<file path="config.mk">
export PLATFORM = asap7
export DESIGN_NAME = uart_wb_bridge
export DESIGN_NICKNAME = d
export VERILOG_FILES = /design/src/rtl/uart_wb_bridge.sv
export SDC_FILE = /design/constraint.sdc
export NUM_CORES = 1
export LEC_CHECK = 0
export ABC_AREA = 1
export BUFFER_PORTS_ARGS = -buffer_cell BUFx2_ASAP7_75t_R
export CORE_MARGIN = 2
export CORE_UTILIZATION = 56
export CORNER = WC
export DETAILED_ROUTE_END_ITERATION = 10
export PLACE_DENSITY_LB_ADDON = 0.2
export RECOVER_POWER = 100
export SLEW_MARGIN = 20
export SYNTH_ARGS = -nofsm -noshare
export SYNTH_HDL_FRONTEND = slang
export SYNTH_SLANG_ARGS = --single-unit
</file>
<file path="constraint.sdc">
# times in ps, capacitances in fF
create_clock -name clk -period 472 [get_ports clk]
set_input_delay 23.6 -clock clk [delete_from_list [all_inputs] [get_ports clk]]
set_output_delay 23.6 -clock clk [all_outputs]
set_load 1 [all_outputs]
</file>
<file path="src/rtl/uart_wb_bridge.sv">
// uart_wb_bridge: host debug master that turns UART command bytes into
// single 32-bit Wishbone reads/writes and returns the reply over the UART.
//   'r' A3 A2 A1 A0           -> reply D3 D2 D1 D0
//   'w' A3 A2 A1 A0 D3..D0    -> reply ok_byte
// Optional feature: define UART_WB_TIMEOUT_EN to abort a bus cycle that sees
// no wb_ack_i within timeout_cycles clocks; the reply is then err_byte only.
module uart_wb_bridge #(
   parameter int unsigned timeout_cycles = 1024,
   parameter logic [7:0]  ok_byte        = 8'h2E,
   parameter logic [7:0]  err_byte       = 8'hEE
) (
   input  logic        clk,
   input  logic        reset,
   input  logic [7:0]  rx_data,
   input  logic        rx_avail,
   output logic        rx_ack,
   output logic [7:0]  tx_data,
   output logic        tx_wr,
   input  logic        tx_busy,
   output logic [31:0] wb_adr_o,
   output logic [31:0] wb_dat_o,
   input  logic [31:0] wb_dat_i,
   output logic [3:0]  wb_sel_o,
   output logic        wb_we_o,
   output logic        wb_cyc_o,
   output logic        wb_stb_o,
   input  logic        wb_ack_i,
   output logic        busy
);

   localparam logic [7:0] CMD_RD = 8'h72;
   localparam logic [7:0] CMD_WR = 8'h77;

   typedef enum logic [2:0] {
      ST_IDLE,
      ST_ADDR,
      ST_DATA,
      ST_BUS,
      ST_REPLY
   } state_t;

   state_t      r_state;
   logic [1:0]  r_cnt;       // byte counter for ADDR/DATA/REPLY
   logic [1:0]  r_last;      // index of the final reply byte (0 or 3)
   logic        r_we;        // latched command type
   logic [31:0] r_reply;     // reply bytes, sent MSB first
   logic        r_rx_ack;
   logic        r_tx_wr;
   logic [7:0]  r_tx_data;
   logic [31:0] r_adr;
   logic [31:0] r_dat;
   logic [3:0]  r_sel;
   logic        r_wb_we;
   logic        r_cyc;
   logic        r_stb;

   logic        w_rx_take;
   logic        w_tx_go;
   logic        w_tmo_hit;

   // A byte is taken only in the byte-collecting states and never in the
   // cycle right after an ack, so a held rx_avail cannot be consumed twice.
   assign w_rx_take = rx_avail && !r_rx_ack &&
                      (r_state == ST_IDLE || r_state == ST_ADDR || r_state == ST_DATA);

   // tx_busy is ignored in the cycle after a strobe; the transmitter may
   // not have raised it yet.
   assign w_tx_go = (r_state == ST_REPLY) && !tx_busy && !r_tx_wr;

`ifdef UART_WB_TIMEOUT_EN
   localparam int unsigned TW = (timeout_cycles > 1) ? $clog2(timeout_cycles) : 1;

   logic [TW-1:0] r_tmo;

   assign w_tmo_hit = (r_tmo == TW'(timeout_cycles - 1));

   // Ack-timeout counter: counts cycles spent in BUS, cleared elsewhere.
   always_ff @(posedge clk) begin
      if (reset || r_state != ST_BUS) begin
         r_tmo <= '0;
      end else if (!w_tmo_hit) begin
         r_tmo <= r_tmo + 1'b1;
      end
   end
`else
   logic w_unused_tmo;

   assign w_unused_tmo = (timeout_cycles == 32'd0);
   assign w_tmo_hit    = 1'b0;
`endif

   // Command FSM: collects bytes, runs one bus cycle, sends the reply.
   always_ff @(posedge clk) begin
      if (reset) begin
         r_state   <= ST_IDLE;
         r_cnt     <= '0;
         r_last    <= '0;
         r_we      <= 1'b0;
         r_reply   <= '0;
         r_rx_ack  <= 1'b0;
         r_tx_wr   <= 1'b0;
         r_tx_data <= '0;
         r_adr     <= '0;
         r_dat     <= '0;
         r_sel     <= '0;
         r_wb_we   <= 1'b0;
         r_cyc     <= 1'b0;
         r_stb     <= 1'b0;
      end else begin
         r_rx_ack <= w_rx_take;
         r_tx_wr  <= 1'b0;
         case (r_state)
            ST_IDLE: begin
               if (w_rx_take && (rx_data == CMD_RD || rx_data == CMD_WR)) begin
                  r_state <= ST_ADDR;
                  r_we    <= (rx_data == CMD_WR);
                  r_cnt   <= '0;
               end
            end
            ST_ADDR: begin
               if (w_rx_take) begin
                  r_adr <= {r_adr[23:0], rx_data};
                  r_cnt <= r_cnt + 2'd1;
                  if (r_cnt == 2'd3) begin
                     if (r_we) begin
                        r_state <= ST_DATA;
                     end else begin
                        r_state <= ST_BUS;
                        r_cyc   <= 1'b1;
                        r_stb   <= 1'b1;
                        r_sel   <= 4'hF;
                        r_wb_we <= 1'b0;
                     end
                  end
               end
            end
            ST_DATA: begin
               if (w_rx_take) begin
                  r_dat <= {r_dat[23:0], rx_data};
                  r_cnt <= r_cnt + 2'd1;
                  if (r_cnt == 2'd3) begin
                     r_state <= ST_BUS;
                     r_cyc   <= 1'b1;
                     r_stb   <= 1'b1;
                     r_sel   <= 4'hF;
                     r_wb_we <= 1'b1;
                  end
               end
            end
            ST_BUS: begin
               // ack has priority over a timeout in the same cycle
               if (wb_ack_i || w_tmo_hit) begin
                  r_state <= ST_REPLY;
                  r_cnt   <= '0;
                  r_cyc   <= 1'b0;
                  r_stb   <= 1'b0;
                  r_sel   <= '0;
                  r_wb_we <= 1'b0;
                  if (wb_ack_i) begin
                     if (r_we) begin
                        r_reply <= {ok_byte, 24'h0};
                        r_last  <= 2'd0;
                     end else begin
                        r_reply <= wb_dat_i;
                        r_last  <= 2'd3;
                     end
                  end else begin
                     r_reply <= {err_byte, 24'h0};
                     r_last  <= 2'd0;
                  end
               end
            end
            ST_REPLY: begin
               if (w_tx_go) begin
                  r_tx_wr   <= 1'b1;
                  r_tx_data <= r_reply[31:24];
                  r_reply   <= {r_reply[23:0], 8'h00};
                  r_cnt     <= r_cnt + 2'd1;
                  if (r_cnt == r_last) begin
                     r_state <= ST_IDLE;
                     r_cnt   <= '0;
                  end
               end
            end
            default: begin
               r_state <= ST_IDLE;
            end
         endcase
      end
   end

   assign rx_ack   = r_rx_ack;
   assign tx_wr    = r_tx_wr;
   assign tx_data  = r_tx_data;
   assign wb_adr_o = r_adr;
   assign wb_dat_o = r_dat;
   assign wb_sel_o = r_sel;
   assign wb_we_o  = r_wb_we;
   assign wb_cyc_o = r_cyc;
   assign wb_stb_o = r_stb;
   assign busy     = (r_state != ST_IDLE);

endmodule

</file>
==> results of run 1 <==
[layer usage]
| metal | part of all wire [%] | wire length [um] | track usage (%) | vias to the layer above |
|---|---|---|---|---|
| M2 | 36 | 622 | 16.2 | 3111 |
| M1 | - | - | - | 2430 |
| M6 | 0 | 0 | 0 | 0 |
| M3 | 48 | 818 | 16.0 | 370 |
| M4 | 11 | 190 | 4.22 | 93 |
| M5 | 4.9 | 84 | 3.26 | 0 |
| M7 | 0 | 0 | 0 | - |
[cells in the mapped netlist (all sizes together)]
cell	number	share of area, %
AOI22	20	3.5
NOR2	16	1.8
NAND2	86	9.2
OA211	65	9.2
BUF	109	10
NAND3	8	1.6
OAI21	11	1.6
DFFHQN	115	41
AO31	1	0.28
AND2	8	0.85
OA21	4	0.49
NOR3	2	0.39
INV	128	6.9
AOI211	1	0.21
AOI21	43	6.1
AO21	43	4.6
AND3	15	1.7
AO32	4	0.57
OR4	1	0.12
[cells by family after synthesis]
logic type	synth area share, %
flops	40.6
simple gates	15.7
buf+inv	17.2
compound gates	26.5
[per-stage QoR]
stage                     hold slack [ps]  worst slack, ps  total power, uW
after floorplan                      34.6             77.6              301
after global placement               63.0             55.3              312
after detailed placement             63.4             48.7              313
after CTS                            3.47             27.9              601
after global routing                 1.11             5.30              615
final                                8.04             26.2              600
[worst register-to-register path, stage by stage (launching register included)]
cell,delay (ps)
DFFHQNx1,96
INVx1,44
AND3x1,64
NAND2x2,29
AO21x2,52
BUFx2,60
AO21x1,53
AOI21x1,23
[flip-flops by register name (all words and copies together) (netlist names)]
name	cells
r_last	1
r_we	1
tx_wr	1
rx_ack	1
r_state	3
wb_adr_o	32
tx_data	8
wb_dat_o	32
wb_we_o	1
r_cnt	2
r_reply	32
wb_sel_o	1
[power groups by stage]
| stage | Sequential (uW) | Combinational (uW) | Clock (uW) |
|---|---|---|---|
| after floorplan | 251 | 49.8 | 0 |
| after global placement | 252 | 60.3 | 0 |
| after detailed placement | 252 | 61.0 | 0 |
| after CTS | 244 | 71.5 | 285 |
| after global routing | 245 | 75.5 | 295 |
| final | 244 | 71.5 | 284 |
[final timing paths]
| check | startpoint | end | slack, ps | cells after the start |
|---|---|---|---|---|
| min | wb_dat_i[7] | r_reply[7]$_SDFFE_PP0P_ | 8 | 5 |
| max reg2reg | r_state[1]$_SDFFE_PP0P_ | r_reply[18]$_SDFFE_PP0P_ | 26 | 7 |
| max | r_state[2]$_SDFFE_PP0P_ | busy | 26 | 4 |
| min reg2reg | tx_data[0]$_SDFFE_PP0P_ | tx_data[0]$_SDFFE_PP0P_ | 78 | 1 |
[cell type report]
type / instances / area (um^2) / share of cell area [%]
multi-input cells: 328 / 34.7 / 34.6
flip-flops and latches: 115 / 33.5 / 33.5
repair buffers: 241 / 17.9 / 17.9
inverters: 128 / 5.69 / 5.68
clock buffers: 28 / 5.51 / 5.50
well taps: 88 / 2.57 / 2.56
clock inverters: 4 / 0.292 / 0.291
==> key figures, run 1 <==
Finish
  – Layout Area Growth over Synthesis: 21.4%
  – Most common cell after layout, fill and taps aside: BUFx2
  – Final Instance Area: 100 um^2
  – Ratio of cells with drive above 1 in the final layout: 42.5%
  – N_diodes: 0
  – # nets final: 876
  – Fillers: 739
  – Most frequent cells in the layout: BUFx2, INVx1, DFFHQNx1
  – Final core occ: 70.0%
  – Fin cells: 932

STA
  – Max-slew headroom: 27.8%
  – Post-route clock period utilization: 94.5%
  – Setup TNS: 0 ps
  – RSZ-0062 raised after global routing: false
  – Clk_skew: 7.32 ps
  – Post-layout min period: 446 ps
  – Final hold viol count: 0
  – # setup viols final: 0
  – F_max: 2.24 GHz
  – Slew @ Worst Pin: 231 ps
  – Max Transition Viols Final: 0

Clocking
  – # clock sinks: 115
  – Clock transition at path regs: 21 ps
  – CTS tree: done
  – Clock latency on the worst-skew pair: 121 ps
  – CTS root buf: BUFx4
  – Clk buf depth: 2
  – PostCTS Resize Cnt: 0
  – Clock H-tree levels: 4
  – Post CTS Setup Buffer Count: 0
  – Hold-fix buffers at CTS: 99
  – CTS buffer count: 17

Power
  – Comb power frac: 11.9%
  – Sw Ratio: 22.3%
  – Seq pwr share: 40.7%
  – Internal Dissipation: 465 uW
  – Leak pwr: 1.39 uW
  – Clk pwr share: 47.4%
  – Net switching power: 134 uW
  – Pwr dens: 5990 nW/um^2
  – VDD IR max: 0.00245 V

Synth
  – Post-synthesis sequential area ratio: 40.6%
  – Flop and latch count out of synthesis: 115
  – Syn Nets: 725
  – Netlist cell types: 28
  – Mapped Area: 82.5 um^2
  – Synthesized area per cell: 0.121 um^2
  – Total number of yosys warnings: 1
  – Mapped Cells: 680

Placement
  – HPWL Detailed: 1.18 mm
  – Cells after DPL: 800
  – Placed Area: 87.2 um^2
  – IO buf count: 126
  – Global placement routability congestion: 0.577

GRT
  – Global route overflow: 0
  – Vias in the first global route: 5791
  – First-pass GRT wire length: 2.78 mm
  – Largest net degree at the start of global routing: 65
  – GRT Util Overall: 8.13%

Die
  – Rows: 44
  – Die X: 16.1 um
  – Core box area: 143 um^2
  – I/O Pins: 127
  – Die area: 260 um^2
  – Die Span Y: 16.1 um
  – Starting Density: 57.7%

Routing
  – ANT nets after route: 0
  – Vias: 6004
  – WL final: 1.72 mm
  – DR pass1 iterations: 4
  – Wire length per cell: 1.84 um
  – Via/cell ratio: 6.44
  – Drt drc: 0
  – DR iter-0 viols: 159

Setup path
  – Worst Path Buf+Inv: 3
  – Crit-path most repeated cell: BUFx2
  – CP top delay family: buffers and inverters
  – Required time of the critical path: 448 ps
  – CP max-delay cell: DFFHQNx1
  – Critical Path Source Type: register
  – CP Capture Type: output port
  – Cells along the critical path: BUFx2 > AND3x1 > INVx1 > BUFx2
  – Worst EP arrival: 422 ps
  – Critical path class: reg2out
  – Worst path max stage delay: 96 ps
  – Max FO, Critical Path: 9

Hold path
  – Worst hold path type: in2reg

Flow run
  – Max cap viols: 0

Outcome
  – Outcome: completed
(Power assumes the default switching activity.)
==> run 2, diff against run 1 <==
--- a/config.mk
+++ b/config.mk
@@ -6,13 +6,12 @@
 export NUM_CORES = 1
 export LEC_CHECK = 0
 export ABC_AREA = 1
-export BUFFER_PORTS_ARGS = -buffer_cell BUFx2_ASAP7_75t_R
-export CORE_MARGIN = 2
-export CORE_UTILIZATION = 56
+export CORE_MARGIN = 1
+export CORE_UTILIZATION = 60
 export CORNER = WC
 export DETAILED_ROUTE_END_ITERATION = 10
+export DONT_BUFFER_PORTS = 1
 export PLACE_DENSITY_LB_ADDON = 0.2
-export RECOVER_POWER = 100
 export SLEW_MARGIN = 20
 export SYNTH_ARGS = -nofsm -noshare
 export SYNTH_HDL_FRONTEND = slang
==> key figures, run 2 (synthesis gave the netlist of run 1 again) <==
Outcome
  – Outcome: completed

Clocking
  – CTS root buf: BUFx4
  – Clk buf depth: 2 (unchanged)
  – Clock H-tree levels: 4 (unchanged)
  – CTS tree: done
  – Clock latency on the worst-skew pair: 121 ps (about the same)
  – Post CTS Setup Buffer Count: 0 (unchanged)
  – Clock transition at path regs: 20 ps (about the same)
  – # clock sinks: 115 (unchanged)
  – CTS buffer count: 17 (unchanged)

Power
  – Sw Ratio: 22.4% (+0.18 points)
  – Clk pwr share: 46.9% (-0.5 points)
  – Leak pwr: 1.23 uW (-12%)
  – Seq pwr share: 42.4% (+1.7 points)
  – Internal Dissipation: 446 uW (-4.0%)
  – Comb power frac: 10.7% (-1.2 points)
  – Pwr dens: 6130 nW/um^2 (+2.2%)
  – VDD IR max: 0.00304 V (+24%)
  – Net switching power: 130 uW (-3.1%)

STA
  – WHS: 2.81 ps (-5.23 ps)
  – F_max: 2.15 GHz (-4.3%)
  – Slew @ Worst Pin: 232 ps (+1.19 ps)
  – Max Transition Viols Final: 0 (unchanged)
  – RSZ-0062 raised after global routing: true
  – Post-layout min period: 466 ps (+19.9 ps)
  – Final hold viol count: 0 (unchanged)
  – Setup TNS: 0 ps (unchanged)
  – Max-slew headroom: 27.4% (-0.37 points)
  – # setup viols final: 0 (unchanged)
  – Post-route clock period utilization: 98.7% (+4.2 points)
  – Clk_skew: 7.35 ps (+0.0278 ps)

Routing
  – Wire length on M3: 769 um (-6.0%)
  – Top Metal Used: M5
  – Drt drc: 0 (unchanged)
  – WL final: 1.59 mm (-7.1%)
  – M4 WL post-DR: 165 um (-13%)
  – ANT nets after route: 0 (unchanged)
  – Via/cell ratio: 6.73 (+4.4%)
  – Wire length per cell: 1.88 um (+2.0%)
  – Vias: 5712 (-4.9%)
  – DR iter-0 viols: 175 (+10%)
  – DRT M2 WL: 566 um (-9.0%)
  – DR pass1 iterations: 4 (unchanged)

GRT
  – First-pass GRT wire length: 2.58 mm (-7.5%)
  – Global route overflow: 0 (unchanged)
  – Vias in the first global route: 5522 (-4.6%)
  – GRT Util Overall: 10.5% (+2.3 points)
  – Largest net degree at the start of global routing: 43 (-34%)

Flow run
  – Max cap viols: 0 (unchanged)

Placement
  – Global placement routability congestion: 0.546 (-5.4%)
  – IO buf count: 0 (-100%)
  – HPWL Detailed: 1.01 mm (-14%)
  – Placed Area: 78.0 um^2 (-11%)

Hold path
  – Worst hold path type: in2reg

Die
  – Die X: 13.7 um (-15%)
  – Core box area: 135 um^2 (-5.3%)
  – Starting Density: 60.9% (+3.3 points)
  – Die Span Y: 13.7 um (-15%)
  – I/O Pins: 127 (unchanged)
  – Rows: 43 (-2.3%)
  – Die area: 188 um^2 (-28%)

Finish
  – Storage cell area: 33.5 um^2 (unchanged)
  – Most frequent cells in the layout: BUFx2, INVx1, DFFHQNx1
  – Fillers: 632 (-14%)
  – Layout Area Growth over Synthesis: 14.1%
  – Multi-input gate area: 34.8 um^2 (+0.34%)
  – Most common cell after layout, fill and taps aside: BUFx2
  – Final Instance Area: 94.2 um^2 (-6.0%)
  – # nets final: 795 (-9.2%)
  – Ratio of cells with drive above 1 in the final layout: 37.1% (-5.4 points)
  – N_diodes: 0 (unchanged)

Setup path
  – Setup slack, reg-to-reg: 6 ps (-20 ps)
  – Max FO, Critical Path: 24 (+15)
  – Worst EP arrival: 570 ps (+148 ps)
  – Critical Path Source Type: register
  – Required time of the critical path: 576 ps (+128 ps)
  – Critical path class: reg2reg
  – CP Capture Type: register
[run 2: changes by cell type in the layout (fill, tap and decap cells not counted), sizes merged]
| cell | before | now |
|---|---|---|
| BUF | 269 | 187 |
| INV | 132 | 133 |
[run 2: layout make-up]
cell class / count / share of cell area (%)
Timing Repair Buffer: 160 / 12.8
Sequential cell: 115 / 35.6
Inverter: 128 / 6.10
Clock buffer: 27 / 5.48
Clock inverter: 5 / 0.387
Tap cell: 86 / 2.66
Multi-Input combinational cell: 328 / 36.9
[run 2: critical path: stages (launching register included)]
cell and delay [ps]:
DFFHQNx1 98, INVx3 29, AND3x1 64, INVx2 25, AO21x2 64, INVx2 115, AOI21x1 49
[run 2: per-layer routing]
metal  vias up  global-route usage, %
M6           0                      0
M7           -                      0
M1        2268                      -
M3         367                   21.2
M4          95                   4.81
M2        2982                   20.6
M5           0                   4.63
[run 2: power groups by stage]
stage          Combinational [uW]  Sequential [uW]  Clock [uW]
5_1_grt                      65.3              245         281
3_3_place_gp                 44.6              252           0
2_1_floorplan                49.8              251           0
4_1_cts                      61.1              245         272
3_5_place_dp                 45.0              252           0
6_report                     61.8              244         271
[run 2: what timing repair did]
| item | CTS | global route |
|---|---|---|
| endpoints found under the hold margin | 67 | 3 |
| resized for setup | 0 | 2 |
| hold buffers | 142 | 3 |
| setup endpoints to repair | 0 | 8 |
[run 2: metrics by stage]
stage                     setup WS [ps]  total power, uW  util (%)  std cells
after floorplan                    77.6              301         -        680
after global placement             45.6              296      57.6        672
after detailed placement           35.9              297      57.6        672
after CTS                          16.4              578      69.4        846
after global routing             -0.771              591      69.6        849
final                              6.23              577      69.6        849
[run 2: worst paths after layout]
check / startpoint / end / cells past startpoint
max: r_state[2]$_SDFFE_PP0P_ / r_reply[16]$_SDFFE_PP0P_ / 6
min reg2reg: tx_data[3]$_SDFFE_PP0P_ / tx_data[3]$_SDFFE_PP0P_ / 1
min: tx_busy / tx_wr$_SDFF_PP0_ / 4
max reg2reg: r_state[2]$_SDFFE_PP0P_ / r_reply[16]$_SDFFE_PP0P_ / 6
